## config.mk

```make
export PLATFORM = asap7
export DESIGN_NAME = key_fifo
export DESIGN_NICKNAME = d
export VERILOG_FILES = /design/src/rtl/key_fifo.sv
export SDC_FILE = /design/constraint.sdc
export NUM_CORES = 1
export LEC_CHECK = 0
export BUFFER_PORTS_ARGS = -buffer_cell BUFx3_ASAP7_75t_R
export CAP_MARGIN = 10
export CELL_PAD_IN_SITES_DETAIL_PLACEMENT = 1
export CELL_PAD_IN_SITES_GLOBAL_PLACEMENT = 1
export CORE_MARGIN = 2
export CORE_UTILIZATION = 40
export CORNER = WC
export DETAILED_ROUTE_END_ITERATION = 16
export PLACE_DENSITY_LB_ADDON = 0.1
export SLEW_MARGIN = 5
export SYNTH_ARGS = -nofsm -noshare
export SYNTH_HDL_FRONTEND = slang
export SYNTH_SLANG_ARGS = --single-unit
```

## constraint.sdc

```tcl
# times in ps, capacitances in fF
create_clock -name clk -period 740 [get_ports clk]
set_input_delay 185 -clock clk [delete_from_list [all_inputs] [get_ports clk]]
set_output_delay 185 -clock clk [all_outputs]
set_load 3 [all_outputs]
```

## src/rtl/key_fifo.sv

```systemverilog
// rtl/key_fifo.sv - first-word-fall-through key FIFO with sticky overflow and drop/overwrite full policy
module key_fifo #(
    parameter int DATA_W   = 8,
    parameter int DEPTH    = 16,
    parameter int OVW_MODE = 0
) (
    input  logic                       clk,
    input  logic                       rst,
    input  logic                       kv,
    input  logic [DATA_W-1:0]          kd,
    input  logic                       rd_en,
    output logic                       rd_valid,
    output logic [DATA_W-1:0]          rd_data,
    output logic [$clog2(DEPTH):0]     count,
    output logic                       full,
    output logic                       empty,
    output logic                       ovf,
    input  logic                       clr_ovf
);

    localparam int AW = $clog2(DEPTH);
    localparam logic [AW-1:0] PTR_ONE  = AW'(1);
    localparam logic [AW:0]   CNT_ONE  = (AW + 1)'(1);
    localparam logic [AW:0]   CNT_FULL = (AW + 1)'(DEPTH);

    logic [DATA_W-1:0] mem [DEPTH];
    logic [AW-1:0]     head;
    logic [AW-1:0]     tail;
    logic [AW:0]       occ;
    logic              ovf_q;

    logic              is_full;
    logic              is_empty;
    logic              do_push;
    logic              do_pop;
    logic              ovr_hit;
    logic              overwrite;
    logic              wr_en;
    logic              head_adv;

    // Decode push/pop/overflow qualifiers from the current occupancy.
    // A push into a full FIFO is only an overflow when no pop frees a slot
    // in the same cycle; overwrite mode then recycles the oldest slot.
    always_comb begin
        is_full   = (occ == CNT_FULL);
        is_empty  = (occ == '0);
        do_pop    = rd_en && !is_empty;
        do_push   = kv && (!is_full || rd_en);
        ovr_hit   = kv && is_full && !rd_en;
        overwrite = ovr_hit && (OVW_MODE != 0);
        wr_en     = do_push || overwrite;
        head_adv  = do_pop || overwrite;
    end

    // Storage is not reset; pointers define which words are live.
    always_ff @(posedge clk) begin
        if (!rst && wr_en) begin
            mem[tail] <= kd;
        end
    end

    // Pointers, occupancy and sticky overflow flag.
    always_ff @(posedge clk) begin
        if (rst) begin
            head  <= '0;
            tail  <= '0;
            occ   <= '0;
            ovf_q <= 1'b0;
        end else begin
            if (wr_en) begin
                tail <= tail + PTR_ONE;
            end
            if (head_adv) begin
                head <= head + PTR_ONE;
            end
            case ({do_push, do_pop})
                2'b10:   occ <= occ + CNT_ONE;
                2'b01:   occ <= occ - CNT_ONE;
                default: occ <= occ;
            endcase
            // A new overflow wins over a coincident clear.
            if (ovr_hit) begin
                ovf_q <= 1'b1;
            end else if (clr_ovf) begin
                ovf_q <= 1'b0;
            end
        end
    end

    assign rd_valid = !is_empty;
    assign rd_data  = is_empty ? '0 : mem[head];
    assign count    = occ;
    assign full     = is_full;
    assign empty    = is_empty;
    assign ovf      = ovf_q;

endmodule

```

==> results of run 1 <==
==> metal layers <==
metal	vias to the layer above	global-route usage	wire length (um)
M5	0	0.01484	45
M4	45	0.02288	197
M2	4229	0.1700	1012
M7	-	0	0
M1	2893	-	-
M3	372	0.1523	1247
M6	0	0	0
==> power groups by stage <==
stage	Sequential, uW	Combinational [uW]	Clock (uW)
after floorplan	254	155	0
after global placement	257	192	0
after detailed placement	258	194	0
after CTS	251	197	198
after global routing	252	208	205
final	251	197	196
==> metrics by stage <==
stage | hold slack (ps) | setup WS (ps) | total power, uW
3_5_place_dp | 96.98 | 58.27 | 451.5
6_report | 84.56 | 13.72 | 644.0
5_1_grt | 78.89 | 9.375 | 664.9
4_1_cts | 83.15 | 16.03 | 646.1
2_1_floorplan | 94.63 | 121.7 | 408.8
3_3_place_gp | 96.38 | 73.74 | 449.3
==> cells in the mapped netlist (3+ instances only) <==
cell	number	area share
DFFHQNx1	146	0.42
AOI211x1	6	0.010
AOI21x1	32	0.037
AND3x1	108	0.092
INVx1	148	0.063
OR3x1	3	0.0026
AO21x1	132	0.11
OA211x2	70	0.080
BUFx2	58	0.041
AND2x2	12	0.010
NOR2x1	6	0.0051
OA33x2	16	0.023
NAND2x1	79	0.068
AND4x1	5	0.0050
OR2x2	3	0.0026
BUFx3	5	0.0043
OAI21x1	7	0.0080
==> registers in the layout, indices dropped and copies added (netlist names), named ones only <==
| register | cells |
|---|---|
| tail | 4 |
| ovf | 1 |
| count | 5 |
| mem | 128 |
| head | 4 |
==> worst min-delay path by stage <==
stage	start	end	slack [ps]	depth (start not counted)
after floorplan	mem[10][0]	mem[10][0]	95	2
after global placement	mem[6][2]	mem[6][2]	96	2
after detailed placement	mem[7][3]	mem[7][3]	97	2
after CTS	rst	count[2]	83	2
after global routing	rst	count[2]	79	2
final	rst	count[2]	85	2
==> worst reg2reg max path, stage by stage, from the launching register on <==
cell and delay [ps]:
DFFHQNx1 117, AND5x1 77, OR3x1 48, INVx1 40, FAx1 50, INVx1 38
FAx1 56, INVx1 24, OR4x1 68, OA211x2 62, AO21x1 34
==> kinds of logic (layout without fill, tap and decap cells) <==
family                   Yosys count  count (layout)  synth area share
adder cells (fa/ha/maj)            2               2          0.003993
flip-flops                       146             146            0.4164
AND/OR/NAND/NOR                  221             221            0.1909
XOR/XNOR                           3               3          0.004706
AO/OA/AOI/OAI                    266             266            0.2751
buffers and inverters            211             235            0.1089
==> what timing repair did <==
item / in CTS / in global routing
setup buffers: 3 / 0
hold buffers: 0 / 0
gates resized for setup: 6 / 6
cloned: 0 / 0
pin swaps: 0 / 0
setup endpoints to repair: 8 / 7
==> cell type report <==
cell class,instances,area [um^2],share of cell area
Clock buffer,21,4.651,0.04128
Clock inverter,11,2.070,0.01837
Inverter,148,6.488,0.05758
Multi-Input combinational cell,492,48.54,0.4308
Sequential cell,146,42.60,0.3781
Tap cell,116,3.383,0.03002
Timing Repair Buffer,55,4.943,0.04387
==> results_dict.tcl, run 1 <==
set metrics [dict create \
    outcome "finished, final reports clean" \
    port_buffers 29 \
    cpPeakStageDelay_ps 133 \
    grt_max_degree 41 \
    syn-instance-count 849 \
    synthFlopType "DFFHQNx1" \
    vias 7539 \
    die-area_um2 399.5 \
    min_path_type "input pin to flop" \
    gp_congestion 0.5582 \
    synth_warnings 1 \
    endpoint "rd_data[2]" \
    fillers 1594 \
    grt_setup_unrepaired "false" \
    io_pins 30 \
    critical_path_class "flop to primary output" \
    maxCapViolCount 0 \
    async_flop_share 0 \
    clock_skew_ps 9.643 \
    critPathBufInv 2 \
    path_delay_family "flip-flops" \
    critPathMaxFanout 40 \
    r2r_end "count[3]" \
    switchingPower_uw 208.3 \
    ir_drop_v 0.002091 \
    arrival_ps 541 \
    path_depth 5 \
    final_area_um2 112.7 \
    reg2reg_depth 10 \
    cp_cell_sequence "BUFx10 > OA211x2 > OA33x2 > AND3x1 > BUFx3" \
    clk_pin_slew_ps 27 \
    grt-ovfl-total 0 \
    p_leak_uw 1.464 \
    final_common_cell "INVx1" \
    swShare 0.3234 \
    relSlewSlack 0.2555 \
    cts_tree "done" \
    worstReg2RegStart "count[3]" \
    final_cell_mix "147 x INVx1, 145 x DFFHQNx1, 132 x AO21x1" \
    root_buffer "BUFx4" \
    crit_path_end_kind "primary output" \
    final_util 0.4517 \
    syn2layout_area_growth_pct 10.19 \
    ys_ff_latch 146 \
    seqPwrFrac 0.389 \
    initial_core_util 0.4099 \
    cts-htree-levels 4 \
    power_per_cell_area_nw_per_um2 5715 \
    clkLatencyLatePin_ps 127 \
    core_um2 249.5 \
    diodes 0 \
    tightest_slew_ps 238.2 \
    drt_iter0_drc 211 \
    synth_area_um2 102.3 \
    pwr-share-clk 0.305 \
    placed_cells 954 \
    detail-route-antenna-nets 0 \
    fmax_ghz 1.377 \
    die_y_um 19.99 \
    cp_slowest_cell "DFFHQNx3" \
    cts-buffers-inserted 17 \
    stdcell_count 989 \
    r2r_slack_ps 126 \
    setup_viol 0 \
    synth_cell_types 26 \
    cts.path.max_buffers 2 \
    die_x_um 19.99 \
    nets 875 \
    grt_pass1_wl_mm 3.834 \
    yosysSeqAreaShare 0.4164 \
    crit_path_start_kind "flop" \
    hold_viol_final 0 \
    cts.sinks 146 \
    fin_crit_sh 0.9815 \
    drc 0 \
    tns_ps 0 \
    wl_mm 2.503 \
    p_int_uw 434.2 \
    slew_viol_final 0 \
    wl_per_cell_um 2.531 \
    required_ps 555 \
    grt_pass1_vias 7132 \
    synth_nets 864 \
    rows 58 \
    avgSynthCellArea_um2 0.1204 \
    combPwrFrac 0.306 \
    viasPerCell 7.623 \
    grt_util_all_layers 0.07443 \
    dp_hpwl_mm 1.679 \
    drive_above_1_share 0.2222 \
    dpl_cell_area_um2 105.5 \
    period_needed_ps 726.3 \
    dr.pass1.iters 7 \
]
Power figures use the tool's default switching activity.
==> run 2: changes to the inputs <==
- BUFFER_PORTS_ARGS: -buffer_cell BUFx3_ASAP7_75t_R -> default
- CTS_BUF_LIST: default -> BUFx8_ASAP7_75t_R
- DONT_BUFFER_PORTS: default -> 1
==> results_dict.tcl, run 2 (synthesis gave the netlist of run 1 again) <==
set metrics [dict create \
    top_register "mem" \
    min_path_type "input pin to flop" \
    cts-buffers-inserted 17 \
    combPwrFrac 0.304 \
    crit_path_end_kind "primary output" \
    drt_iter0_drc 222 \
    cts.path.max_buffers 2 \
    p_int_uw 379.7 \
    clock_skew_ps 6.939 \
    final_common_cell "INVx1" \
    grt-ovfl-total 0 \
    hold_viol_final 0 \
    seqPwrFrac 0.438 \
    diodes 0 \
    placed_cells 926 \
    switchingPower_uw 192.4 \
    drc 0 \
    cts.sinks 146 \
    relSlewSlack 0.2989 \
    grt_pass1_wl_mm 3.917 \
    die_x_um 19.99 \
    power_per_cell_area_nw_per_um2 5325 \
    wl_per_cell_um 2.689 \
    final_util 0.4317 \
    maxCapViolCount 0 \
    final_cell_mix "150 x INVx1, 145 x DFFHQNx1, 132 x AO21x1" \
    grt_pass1_vias 7127 \
    largest_reg_flops 128 \
    clkLatencyLatePin_ps 93 \
    setup_viol 0 \
    grt_setup_unrepaired "false" \
    viasPerCell 7.703 \
    p_leak_uw 1.361 \
    cts-htree-levels 4 \
    grt_max_degree 56 \
    rows 58 \
    arrival_ps 514 \
    period_needed_ps 698.7 \
    port_buffers 0 \
    pwr-share-clk 0.259 \
    syn2layout_area_growth_pct 5.318 \
    dpl_cell_area_um2 103.1 \
    outcome "finished, final reports clean" \
    critical_path_class "flop to primary output" \
    grt_util_all_layers 0.07687 \
    cts_setup_buffers 0 \
    io_pins 30 \
    gp_congestion 0.5556 \
    clk_pin_slew_ps 25 \
    setup_ws_ps 41.29 \
    dr.pass1.iters 4 \
    crit_path_start_kind "flop" \
    vias 7379 \
    ctsHoldBuffers 0 \
    fmax_ghz 1.431 \
    cts.repair.resized 0 \
    ir_drop_v 0.001602 \
    tightest_slew_ps 224.4 \
    dp_slack_ps 83.43 \
    final_area_um2 107.7 \
    fin_crit_sh 0.9442 \
    dp_hpwl_mm 1.732 \
    initial_core_util 0.4099 \
    critPathMaxFanout 22 \
    nets 844 \
    required_ps 555 \
    stdcell_count 958 \
    die_y_um 19.99 \
    wl_mm 2.576 \
    slew_viol_final 0 \
    swShare 0.3355 \
    core_um2 249.5 \
    tns_ps 0 \
    detail-route-antenna-nets 0 \
    root_buffer "BUFx8" \
    cts_tree "done" \
    drive_above_1_share 0.1900 \
    die-area_um2 399.5 \
]
-- run 2: cell count changes in the layout (fill, tap and decap cells not counted), sizes merged --
cell / before / now
CKINVDC: 4 / 1
INV: 155 / 160
BUF: 76 / 43
-- run 2: stage by stage --
step / power (uW) / hold slack, ps
final: 573.4 / 80.24
after CTS: 576.4 / 77.32
after detailed placement: 432.4 / 96.95
after floorplan: 408.8 / 94.63
after global routing: 593.3 / 73.95
after global placement: 430.1 / 96.51
-- run 2: layout make-up --
class,count,area (um^2)
Clock buffer,19,3.324
Sequential cell,146,42.60
Clock inverter,13,1.254
Tap cell,116,3.383
Timing Repair Buffer,24,2.114
Multi-Input combinational cell,492,48.54
Inverter,148,6.474
Fill cell,1568,141.8
-- run 2: worst paths after layout --
kind                                  from    endpoint  slack (ps)  cells past startpoint
worst min-delay path                   rst    count[1]          80                      1
worst min register to register  mem[10][5]  mem[10][5]          97                      2
worst max-delay path                  flop  rd_data[7]          41                      5
worst max register to register    count[3]    count[3]         129                     10
-- run 2: layer usage --
layer  global-route usage  share of wire  wire length (um)  vias up
M1                      -              -                 -     2831
M2                 0.1693           0.40              1041     4215
M3                 0.1595           0.50              1291      291
M4                0.02402          0.072               186       42
M5                0.01896          0.022                56        0
M6                      0              0                 0        0
M7                      0              0                 0        -
-- run 2: worst max-delay path, stage by stage (launching register included) --
cell	delay, ps
DFFHQNx3	124
BUFx2	100
NAND2x1	24
OA211x2	58
OA33x2	62
AND3x1	45
-- run 2: power by group through the flow --
stage / clock [uW] / sequential (uW) / combinational [uW]
after floorplan: 0 / 254 / 155
after global placement: 0 / 257 / 173
after detailed placement: 0 / 258 / 175
after CTS: 150 / 251 / 176
after global routing: 156 / 253 / 185
final: 148 / 251 / 174
==> run 3: changes to the inputs <==
- REMOVE_ABC_BUFFERS: default -> 1
==> results_dict.tcl, run 3 (synthesis gave the netlist of run 1 again) <==
set metrics [dict create \
    setup_ws_ps 28.76 \
    cts.sinks 146 \
    dr.pass1.iters 4 \
    gp_congestion 0.5426 \
    crit_path_end_kind "primary output" \
    worstHoldEndpoint "count[2]" \
    nets 846 \
    cts.repair.resized 0 \
    stdcell_count 960 \
    drc 0 \
    grt_pass1_wl_mm 3.587 \
    fin_crit_sh 0.9611 \
    required_ps 555 \
    whs_ps 81.44 \
    outcome "finished, final reports clean" \
    min_path_cells 1 \
    grt_setup_unrepaired "false" \
    placed_cells 928 \
    final_common_cell "INVx1" \
    die_y_um 19.99 \
    maxCapViolCount 0 \
    power_per_cell_area_nw_per_um2 5247 \
    ir_drop_v 0.001900 \
    initial_core_util 0.4099 \
    critPathMaxFanout 24 \
    relSlewSlack 0.3994 \
    dp_hpwl_mm 1.631 \
    die_x_um 19.99 \
    viasPerCell 7.429 \
    final_cell_mix "149 x INVx1, 145 x DFFHQNx1, 132 x AO21x1" \
    dp_slack_ps 84.49 \
    tightest_slew_ps 192.2 \
    rows 58 \
    cpPeakStageDelay_ps 168 \
    wl_per_cell_um 2.423 \
    reg2reg_depth 10 \
    vias 7132 \
    cts-htree-levels 4 \
    min_path_type "input pin to flop" \
    cts_tree "done" \
    io_pins 30 \
    grt_util_all_layers 0.06903 \
    grt_pass1_vias 6768 \
    port_buffers 0 \
    r2r_end "count[3]" \
    detail-route-antenna-nets 0 \
    critical_path_class "flop to primary output" \
    cp_cell_sequence "BUFx5 > OA211x2 > OA33x2 > AND3x1" \
    arrival_ps 526 \
    cp_slowest_cell "DFFHQNx3" \
    crit_path_start_kind "flop" \
    hold_viol_final 0 \
    slew_viol_final 0 \
    top_register "mem" \
    grt_max_degree 37 \
    cts_setup_buffers 0 \
    setup_viol 0 \
    clkLatencyLatePin_ps 91 \
    largest_reg_flops 128 \
    r2r_slack_ps 135 \
    clock_skew_ps 6.740 \
    drive_above_1_share 0.1931 \
    min-delay-start "rst" \
    cts-buffers-inserted 17 \
    cts.path.max_buffers 2 \
    die-area_um2 399.5 \
    core_um2 249.5 \
    clk_pin_slew_ps 26 \
    period_needed_ps 711.2 \
    fmax_ghz 1.406 \
    p_leak_uw 1.357 \
    diodes 0 \
    ctsHoldBuffers 0 \
    root_buffer "BUFx8" \
    syn2layout_area_growth_pct 5.262 \
    drt_iter0_drc 232 \
    grt-ovfl-total 0 \
    worstReg2RegStart "count[3]" \
    wl_mm 2.326 \
]
-- run 3: how the worst max path moves through the flow --
stage	from	end	depth (start not counted)
after floorplan	flop	rd_data[0]	3
after global placement	rd_en	count[3]	10
after detailed placement	rd_en	count[3]	10
after CTS	flop	rd_data[6]	4
after global routing	flop	rd_data[6]	5
final	flop	rd_data[6]	4
-- run 3: final cells by class --
type                       count  area (um^2)
clock inverter                14        1.298
fill                        1582        141.8
clock buffer                  18        3.149
timing repair buffer          26        2.187
multi-input combinational    492        48.54
sequential                   146        42.60
inverter                     148        6.474
tap                          116        3.383
-- run 3: where the power goes --
group | switching [uW] | internal, uW | leakage (uW)
Sequential | 21.6 | 229 | 0.404
Clock | 73.1 | 70.6 | 0.0758
Combinational | 92.6 | 76.1 | 0.878
-- run 3: metrics by stage --
step | instance area [um^2] | setup TNS [ps] | utilization | total power, uW
floorplan | 97.58 | -3136 | - | 416.7
global placement | 103.2 | 0 | 0.4136 | 426.5
detailed placement | 103.2 | 0 | 0.4136 | 429.2
CTS | 107.6 | 0 | 0.4314 | 567.8
global route | 107.6 | 0 | 0.4314 | 584.6
finish | 107.6 | 0 | 0.4314 | 564.8
-- run 3: layer usage --
layer  vias up  wire length, um  part of all wire  GRT usage
M7           -                0                 0          0
M6           0                0                 0          0
M5           0               46             0.020    0.01562
M4          45              111             0.048    0.01618
M3         238             1187              0.51     0.1471
M2        4014              981              0.42     0.1537
M1        2835                -                 -          -
-- run 3: critical path: cells and delay by family, from the launching register on --
kind                   cells  cell delay, ps
flip-flops                 1             168
buffers and inverters      1              87
AND/OR/NAND/NOR            1              45
AO/OA/AOI/OAI              2             126
